**config.mk**
```make
export PLATFORM = ihp-sg13g2
export DESIGN_NAME = module_register_file_flat
export DESIGN_NICKNAME = d
export VERILOG_FILES = /design/src/rtl/module_register_file_pkg.sv /design/src/rtl/module_register_file_if.sv /design/src/rtl/module_regfile_read_port.sv /design/src/rtl/module_register_file.sv /design/src/flat_wrapper.sv
export SDC_FILE = /design/constraint.sdc
export NUM_CORES = 2
export LEC_CHECK = 0
export BUFFER_PORTS_ARGS = -buffer_cell sg13g2_buf_2
export CAP_MARGIN = 20
export CORE_MARGIN = 18
export CORE_UTILIZATION = 40
export CTS_BUF_LIST = sg13g2_buf_16
export DETAILED_ROUTE_END_ITERATION = 8
export PLACE_DENSITY = 0.57
export SETUP_SLACK_MARGIN = 0.05
export SLEW_MARGIN = 20
export SYNTH_ARGS = -nofsm -noshare
export SYNTH_HDL_FRONTEND = slang
export SYNTH_SLANG_ARGS = --single-unit
```
**constraint.sdc**
```tcl
create_clock -name clk -period 2.6 [get_ports clk]
set_clock_uncertainty 0.05 [all_clocks]
set_input_delay 0.26 -clock clk [delete_from_list [all_inputs] [get_ports clk]]
set_output_delay 0.26 -clock clk [all_outputs]
set_load 0.02 [all_outputs]
```
**src/rtl/module_register_file_pkg.sv**
```systemverilog
// Shared constants and read-port request/response types for the register file.
// Optional build macro used by the register file: REGFILE_BYPASS_EN.
package module_register_file_pkg;

  localparam int unsigned REG_ZERO              = 0;
  localparam int unsigned NUM_REGS_DEFAULT      = 32;
  localparam int unsigned REG_ADDR_BITS         = 5;
  localparam int unsigned DATA_WIDTH_DEFAULT    = 32;
  localparam int unsigned ADDRESS_WIDTH_DEFAULT = 32;

  typedef struct packed {
    logic                     en;
    logic [REG_ADDR_BITS-1:0] addr;
  } rd_req_t;

  typedef struct packed {
    logic                          valid;
    logic [DATA_WIDTH_DEFAULT-1:0] data;
  } rd_rsp_t;

endpackage

```
**src/rtl/module_register_file_if.sv**
```systemverilog
// Decode-side write bus plus the two execute-side read ports of the register file.
// master = decode/execute side, slave = register file.
interface module_register_file_if
  import module_register_file_pkg::*;
#(
  parameter int unsigned ADDRESS_WIDTH = ADDRESS_WIDTH_DEFAULT,
  parameter int unsigned DATA_WIDTH    = DATA_WIDTH_DEFAULT,
  parameter int unsigned REG_ADDR_BITS = module_register_file_pkg::REG_ADDR_BITS
);

  logic                     wr_en;
  logic [ADDRESS_WIDTH-1:0] addr;
  logic [DATA_WIDTH-1:0]    data;
  logic                     wr_err;

  logic                     rd_en_a;
  logic [REG_ADDR_BITS-1:0] rd_addr_a;
  logic [DATA_WIDTH-1:0]    rd_data_a;
  logic                     rd_valid_a;

  logic                     rd_en_b;
  logic [REG_ADDR_BITS-1:0] rd_addr_b;
  logic [DATA_WIDTH-1:0]    rd_data_b;
  logic                     rd_valid_b;

  modport master (
    output wr_en, addr, data, rd_en_a, rd_addr_a, rd_en_b, rd_addr_b,
    input  wr_err, rd_data_a, rd_valid_a, rd_data_b, rd_valid_b
  );

  modport slave (
    input  wr_en, addr, data, rd_en_a, rd_addr_a, rd_en_b, rd_addr_b,
    output wr_err, rd_data_a, rd_valid_a, rd_data_b, rd_valid_b
  );

endinterface

```
**src/rtl/module_regfile_read_port.sv**
```systemverilog
// One registered read port: index range check, R0/out-of-range zeroing, optional
// same-cycle write forwarding (REGFILE_BYPASS_EN), output data register and valid pulse.
module module_regfile_read_port
  import module_register_file_pkg::*;
#(
  parameter int unsigned DATA_WIDTH    = DATA_WIDTH_DEFAULT,
  parameter int unsigned REG_ADDR_BITS = module_register_file_pkg::REG_ADDR_BITS,
  parameter int unsigned NUM_REGS      = NUM_REGS_DEFAULT
) (
  input  logic                     clk,
  input  logic                     rst,
  input  logic                     rd_en,
  input  logic [REG_ADDR_BITS-1:0] rd_addr,
  input  logic [DATA_WIDTH-1:0]    regs [NUM_REGS],
`ifdef REGFILE_BYPASS_EN
  input  logic                     fwd_en,
  input  logic [REG_ADDR_BITS-1:0] fwd_addr,
  input  logic [DATA_WIDTH-1:0]    fwd_data,
`endif
  output logic [DATA_WIDTH-1:0]    rd_data,
  output logic                     rd_valid
);

  logic                  in_range_s;
  logic                  is_zero_s;
  logic [DATA_WIDTH-1:0] stored_s;
  logic [DATA_WIDTH-1:0] next_data_s;
  logic [DATA_WIDTH-1:0] rd_data_r;
  logic                  rd_valid_r;

  assign in_range_s = ({1'b0, rd_addr} < (REG_ADDR_BITS + 1)'(NUM_REGS));
  assign is_zero_s  = (rd_addr == REG_ADDR_BITS'(REG_ZERO));

  // Stored value lookup; R0 and indices past the last register read as zero.
  always_comb begin
    stored_s = '0;
    if (in_range_s && !is_zero_s) begin
      stored_s = regs[rd_addr];
    end else begin
      stored_s = '0;
    end
  end

`ifdef REGFILE_BYPASS_EN
  // fwd_en is only raised for legal nonzero writes, so no extra R0 check here.
  assign next_data_s = (fwd_en && (fwd_addr == rd_addr)) ? fwd_data : stored_s;
`else
  assign next_data_s = stored_s;
`endif

  // Output data register (holds when idle) and one-cycle valid pulse.
  always_ff @(posedge clk) begin
    if (rst) begin
      rd_data_r  <= '0;
      rd_valid_r <= 1'b0;
    end else begin
      rd_valid_r <= rd_en;
      if (rd_en) begin
        rd_data_r <= next_data_s;
      end
    end
  end

  assign rd_data  = rd_data_r;
  assign rd_valid = rd_valid_r;

endmodule

```
**src/rtl/module_register_file.sv**
```systemverilog
// Architectural register file: storage, write decode and sticky error flag, two read ports.
// Build macro REGFILE_BYPASS_EN enables same-cycle write-to-read forwarding.
module module_register_file
  import module_register_file_pkg::*;
#(
  parameter int unsigned ADDRESS_WIDTH = ADDRESS_WIDTH_DEFAULT,
  parameter int unsigned DATA_WIDTH    = DATA_WIDTH_DEFAULT,
  parameter int unsigned REG_ADDR_BITS = module_register_file_pkg::REG_ADDR_BITS,
  parameter int unsigned NUM_REGS      = NUM_REGS_DEFAULT
) (
  input logic                   clk,
  input logic                   rst,
  module_register_file_if.slave bus
);

  logic [DATA_WIDTH-1:0]    regs_r [NUM_REGS];
  logic                     wr_err_r;
  logic                     wr_in_range_s;
  logic [REG_ADDR_BITS-1:0] wr_idx_s;
  logic                     wr_hit_s;
  logic                     wr_drop_s;

  // Full-width compare so any set bit above the index field counts as out of range.
  assign wr_in_range_s = (bus.addr < ADDRESS_WIDTH'(NUM_REGS));
  assign wr_idx_s      = bus.addr[REG_ADDR_BITS-1:0];
  assign wr_hit_s      = bus.wr_en && wr_in_range_s && (wr_idx_s != REG_ADDR_BITS'(REG_ZERO));
  assign wr_drop_s     = bus.wr_en && !wr_in_range_s;

  // Register storage; R0 is only ever loaded by reset.
  always_ff @(posedge clk) begin
    if (rst) begin
      for (int i = 0; i < int'(NUM_REGS); i++) begin
        regs_r[i] <= '0;
      end
    end else if (wr_hit_s) begin
      regs_r[wr_idx_s] <= bus.data;
    end
  end

  // Sticky dropped-write flag, cleared only by reset.
  always_ff @(posedge clk) begin
    if (rst) begin
      wr_err_r <= 1'b0;
    end else if (wr_drop_s) begin
      wr_err_r <= 1'b1;
    end
  end

  assign bus.wr_err = wr_err_r;

  module_regfile_read_port #(
    .DATA_WIDTH   (DATA_WIDTH),
    .REG_ADDR_BITS(REG_ADDR_BITS),
    .NUM_REGS     (NUM_REGS)
  ) u_port_a (
    .clk     (clk),
    .rst     (rst),
    .rd_en   (bus.rd_en_a),
    .rd_addr (bus.rd_addr_a),
    .regs    (regs_r),
`ifdef REGFILE_BYPASS_EN
    .fwd_en  (wr_hit_s),
    .fwd_addr(wr_idx_s),
    .fwd_data(bus.data),
`endif
    .rd_data (bus.rd_data_a),
    .rd_valid(bus.rd_valid_a)
  );

  module_regfile_read_port #(
    .DATA_WIDTH   (DATA_WIDTH),
    .REG_ADDR_BITS(REG_ADDR_BITS),
    .NUM_REGS     (NUM_REGS)
  ) u_port_b (
    .clk     (clk),
    .rst     (rst),
    .rd_en   (bus.rd_en_b),
    .rd_addr (bus.rd_addr_b),
    .regs    (regs_r),
`ifdef REGFILE_BYPASS_EN
    .fwd_en  (wr_hit_s),
    .fwd_addr(wr_idx_s),
    .fwd_data(bus.data),
`endif
    .rd_data (bus.rd_data_b),
    .rd_valid(bus.rd_valid_b)
  );

endmodule
```
**src/flat_wrapper.sv**
```systemverilog
// flat-port wrapper written by rule: the top's interface ports become plain ports
module module_register_file_flat import module_register_file_pkg::*;
#(
  parameter int unsigned ADDRESS_WIDTH = ADDRESS_WIDTH_DEFAULT,
  parameter int unsigned DATA_WIDTH    = DATA_WIDTH_DEFAULT,
  parameter int unsigned REG_ADDR_BITS = module_register_file_pkg::REG_ADDR_BITS,
  parameter int unsigned NUM_REGS      = NUM_REGS_DEFAULT
)
  (clk, rst, bus_wr_en, bus_addr, bus_data, bus_rd_en_a, bus_rd_addr_a, bus_rd_en_b, bus_rd_addr_b, bus_wr_err, bus_rd_data_a, bus_rd_valid_a, bus_rd_data_b, bus_rd_valid_b);
  module_register_file_if #(.ADDRESS_WIDTH(ADDRESS_WIDTH), .DATA_WIDTH(DATA_WIDTH), .REG_ADDR_BITS(REG_ADDR_BITS)) bus_i ();
  input logic clk;
  input logic rst;
  input wire logic [$bits(bus_i.wr_en)-1:0] bus_wr_en;
  input wire logic [$bits(bus_i.addr)-1:0] bus_addr;
  input wire logic [$bits(bus_i.data)-1:0] bus_data;
  input wire logic [$bits(bus_i.rd_en_a)-1:0] bus_rd_en_a;
  input wire logic [$bits(bus_i.rd_addr_a)-1:0] bus_rd_addr_a;
  input wire logic [$bits(bus_i.rd_en_b)-1:0] bus_rd_en_b;
  input wire logic [$bits(bus_i.rd_addr_b)-1:0] bus_rd_addr_b;
  output wire logic [$bits(bus_i.wr_err)-1:0] bus_wr_err;
  output wire logic [$bits(bus_i.rd_data_a)-1:0] bus_rd_data_a;
  output wire logic [$bits(bus_i.rd_valid_a)-1:0] bus_rd_valid_a;
  output wire logic [$bits(bus_i.rd_data_b)-1:0] bus_rd_data_b;
  output wire logic [$bits(bus_i.rd_valid_b)-1:0] bus_rd_valid_b;
  assign bus_i.wr_en = bus_wr_en;
  assign bus_i.addr = bus_addr;
  assign bus_i.data = bus_data;
  assign bus_i.rd_en_a = bus_rd_en_a;
  assign bus_i.rd_addr_a = bus_rd_addr_a;
  assign bus_i.rd_en_b = bus_rd_en_b;
  assign bus_i.rd_addr_b = bus_rd_addr_b;
  assign bus_wr_err = bus_i.wr_err;
  assign bus_rd_data_a = bus_i.rd_data_a;
  assign bus_rd_valid_a = bus_i.rd_valid_a;
  assign bus_rd_data_b = bus_i.rd_data_b;
  assign bus_rd_valid_b = bus_i.rd_valid_b;
  module_register_file #(.ADDRESS_WIDTH(ADDRESS_WIDTH), .DATA_WIDTH(DATA_WIDTH), .REG_ADDR_BITS(REG_ADDR_BITS), .NUM_REGS(NUM_REGS)) u_core (.clk(clk), .rst(rst), .bus(bus_i));
endmodule
```
==> run_results.csv <==
group,metric,value,unit
floorplanning,die_w,604.3,µm
critical_path,arrival,2.43,ns
synthesis,synthesis.area,129200,µm²
route,vias_per_cell,6.535,
outcome,violations,"max-fanout violations",
critical_path,ff2ff_setup_slack,1.25,ns
critical_path,critPathLaunch,"bus_rd_en_b",
critical_path,regToRegEndpoint,"u_core.u_port_b.rd_data[5]",
grt,track_usage,12.31,%
floorplanning,chipHeight,604.3,µm
grt,grt_pass1_vias,54660,
critical_path,path_delay_family,"simple AND/OR/NAND/NOR gates",
timing,drv_fanout,1,
pwr,ir_drop,18.79,mV
critical_path,cp_data_required_time,2.85,ns
synthesis,syn_inst,6561,
synthesis,synthTopCellsByArea,"dfrbpq_1 40%, mux4_1 11%, a21oi_2 9.5%",
pwr,p_leak,12.15,µW
clock_tree,cts_tree,"built",
timing,hold_ws,0.1193,ns
synthesis,synth_top_cell_by_area,"dfrbpq_1",
critical_path,startpoint_type,"input pin",
route,wl_per_cell,43.10,µm
critical_path,critPathMaxFanout,8,
timing,maxSlewHeadroom,64.21,%
clock_tree,h-tree-depth,5,
timing,layout_min_cycle_time,2.183,ns
floorplanning,die_area,365200,µm²
route,first_pass_iters,5,
route,wl,358.2,mm
critical_path,worst_path_max_delay_cell,"nor2_1",
timing,rsz0062_at_grt,"no",
clock_tree,clkSlewWorstSetupHoldPaths,0.03,ns
layout,syn_to_final_growth,8.426,%
clock_tree,root_buffer,"buf_16",
critical_path,cp_slowest_stage_delay,0.71,ns
route,wirelength_metal2,172.8,mm
critical_path,worst_r2r_startpoint,"u_core.regs_r[293]",
critical_path,path_class,"input pin to flop",
synthesis,ys.warnings.count,1,
route,wl_metal3,167.7,mm
clock_tree,clock_sinks,1059,
clock_tree,clock_latency,0.44,ns
worst_hold_path,hold_path_class,"input pin to flop",
placement,dpl.hpwl,278.0,mm
layout,nets,8385,
placement,gp_congestion,0.5135,
grt,grt_start_max_net_pins,17,
clock_tree,postCtsResizedCells,0,
floorplanning,core,322000,µm²
floorplanning,initial_core_util,40.13,%
critical_path,path_cells,"dlygate4sd3_1 > buf_2 > nor2b_1 > nand2_1 > nor2_1 > buf_2 > a22oi_1 > nand3_1",
route,ant_nets,0,
critical_path,timing.critical_path.mode_cell,"buf_2",
timing,max_freq,0.4581,GHz
clock_tree,numCtsBuffers,182,
pwr,power_density,292.0,nW/µm²
worst_hold_path,hp-start,"bus_data[11]",
critical_path,end_kind,"flop",
flow_run,cap_viol_max_count,0,
critical_path,rr_worst_depth,6,
worst_hold_path,hold_path_end,"u_core.regs_r[171]",
clock_tree,clk_path_buf_depth,4,
placement,io_buffers,145,
synthesis,ys_types,37,
route,drtIter0Drc,3685,
timing,tightest_slew,0.8973,ns
grt,antenna_found_initial,6,
layout,layout-drive-gt1-share,28.89,%
synthesis,ys_seq_elements,1059,
floorplanning,ios,146,
timing,fin_crit_sh,83.96,%
layout,final.fill_count,19070,
worst_hold_path,whs_path_depth,3,
grt,grt_pass1_wl,494.8,mm
outcome,status,"finished, violations left",
synthesis,syn_area_per_cell,19.69,µm²
floorplanning,rows,150,
critical_path,crit_buf_inv,3,
timing,maxSlewViolCount,0,
timing,finalSetupTns,0,ns
synthesis,ys.flop_type,"dfrbpq_1",
route,via_count,54320,
grt,grt-ovfl-total,0,
synthesis,synth_top_area_share,40.16,%
floorplanning,n_tap_cell,0,
route,wl_metal4,16.73,mm
timing,setup_viol,0,
timing,finalHoldViolCount,0,
route,route.detailed.drc,0,
synthesis,ys_seq_area_share,40.16,%
kinds of logic after synthesis:
| kind of cell | after synthesis | share of synthesized area [%] |
|---|---|---|
| other cells | 1 | 0.005618 |
| flops | 1059 | 40.16 |
| simple gates | 2651 | 18.30 |
| mux | 504 | 12.90 |
| compound gates | 1551 | 15.10 |
| buf+inv | 795 | 13.53 |
cell usage after synthesis, types with 2 or more instances:
master         count
nand2b_1         416
dfrbpq_1        1059
nor3_2             3
and2_1            58
buf_1            119
buf_4            154
or2_1              3
nor4_2             9
nand2_2          834
nor2_1            56
mux4_1           377
nor3_1            12
a21oi_1          216
nand2_1         1111
nor2b_1           22
a22oi_1          107
inv_1             42
o21ai_1          254
nand3_1          102
buf_8            118
a21o_1            32
buf_16           221
dlygate4sd2_1     12
and2_2             7
nand4_1            5
mux2_1           127
nand3b_1           4
a221oi_1          99
buf_2            128
or3_1              2
a21oi_2          843
nor2b_2            4
tightest hold or removal path, stage by stage:
cell and delay [ns]:
buf_2 0.18, nand2_2 0.06, a21oi_2 0.05
placed cells by master (no fill, tap or decap), drive strengths merged:
master and n:
o21ai 254, a221oi 99, inv 43, nand3 102, dfrbpq 1059, buf 1413, and3 1, nor2b 26
nand2b 416, or2 3, and2 65, mux2 127, or3 2, dlygate4sd3 30, nand2 1945, nor2 57
a21oi 1059, mux4 377, nor4 10, tiehi 1059, a21o 32, antennanp 1, a22oi 107, nand4 5
nand3b 4, nor3 15
final cells by class:
class	instances	area, µm²	share of cell area (%)
Timing Repair Buffer	1255	11920	8.508
Sequential cell	1059	51880	37.04
Clock buffer	188	8528	6.088
Tie cell	1059	7686	5.487
Inverter	43	235.9	0.1684
Antenna cell	1	5.443	0.003886
Multi-Input combinational cell	4706	59820	42.71
stage by stage:
| stage | cells | setup slack (ns) | power, µW | area, µm² | utilization, % |
|---|---|---|---|---|---|
| final | 8311 | 0.4170 | 40910 | 140100 | 43.51 |
| after global routing | 8311 | 0.3933 | 41670 | 140100 | 43.51 |
| after CTS | 8310 | 0.4577 | 40840 | 140100 | 43.50 |
| after detailed placement | 8092 | 0.2454 | 24890 | 131100 | 40.70 |
| after global placement | 8092 | 0.2504 | 24890 | 131100 | 40.70 |
| after floorplan | 7619 | 1.082 | 24430 | 136900 | - |
registers in the layout, indices dropped and copies added, names as in the netlist:
register and count:
u_core.bus.wr_err 1, u_core.regs_r 992, u_core.u_port_a.rd_data 32, u_core.u_port_a.rd_valid 1
u_core.u_port_b.rd_data 32, u_core.u_port_b.rd_valid 1
per-layer routing:
layer	up-vias	global-route usage (%)	part of all wire (%)
Metal1	26280	-	-
Metal2	26290	28.01	48
Metal3	1706	21.18	47
Metal4	36	0.5592	4.7
Metal5	-	0.07840	0.25
how the worst max path moves through the flow:
stage                                  endpoint  slack (ns)  depth (start not counted)
finish               u_core.u_port_b.rd_data[2]        0.42                          8
global route         u_core.u_port_b.rd_data[2]        0.39                          8
CTS                  u_core.u_port_b.rd_data[2]        0.46                          8
detailed placement           u_core.regs_r[419]        0.25                         10
global placement    u_core.u_port_a.rd_data[16]        0.25                          8
floorplan                     u_core.regs_r[87]        1.08                         10
report_power, final:
group	internal [µW]	switching [µW]	total (µW)
clock	10500	5580	16100
combinational	1030	1610	2640
sequential	22100	34.0	22100
total	33700	7220	40900
repair_timing:
item,in CTS,in global routing
hold buffers,30,0
endpoints found under the hold margin,104,0
setup buffers,0,0
No activity file was read; power rests on OpenSTA's default activity.
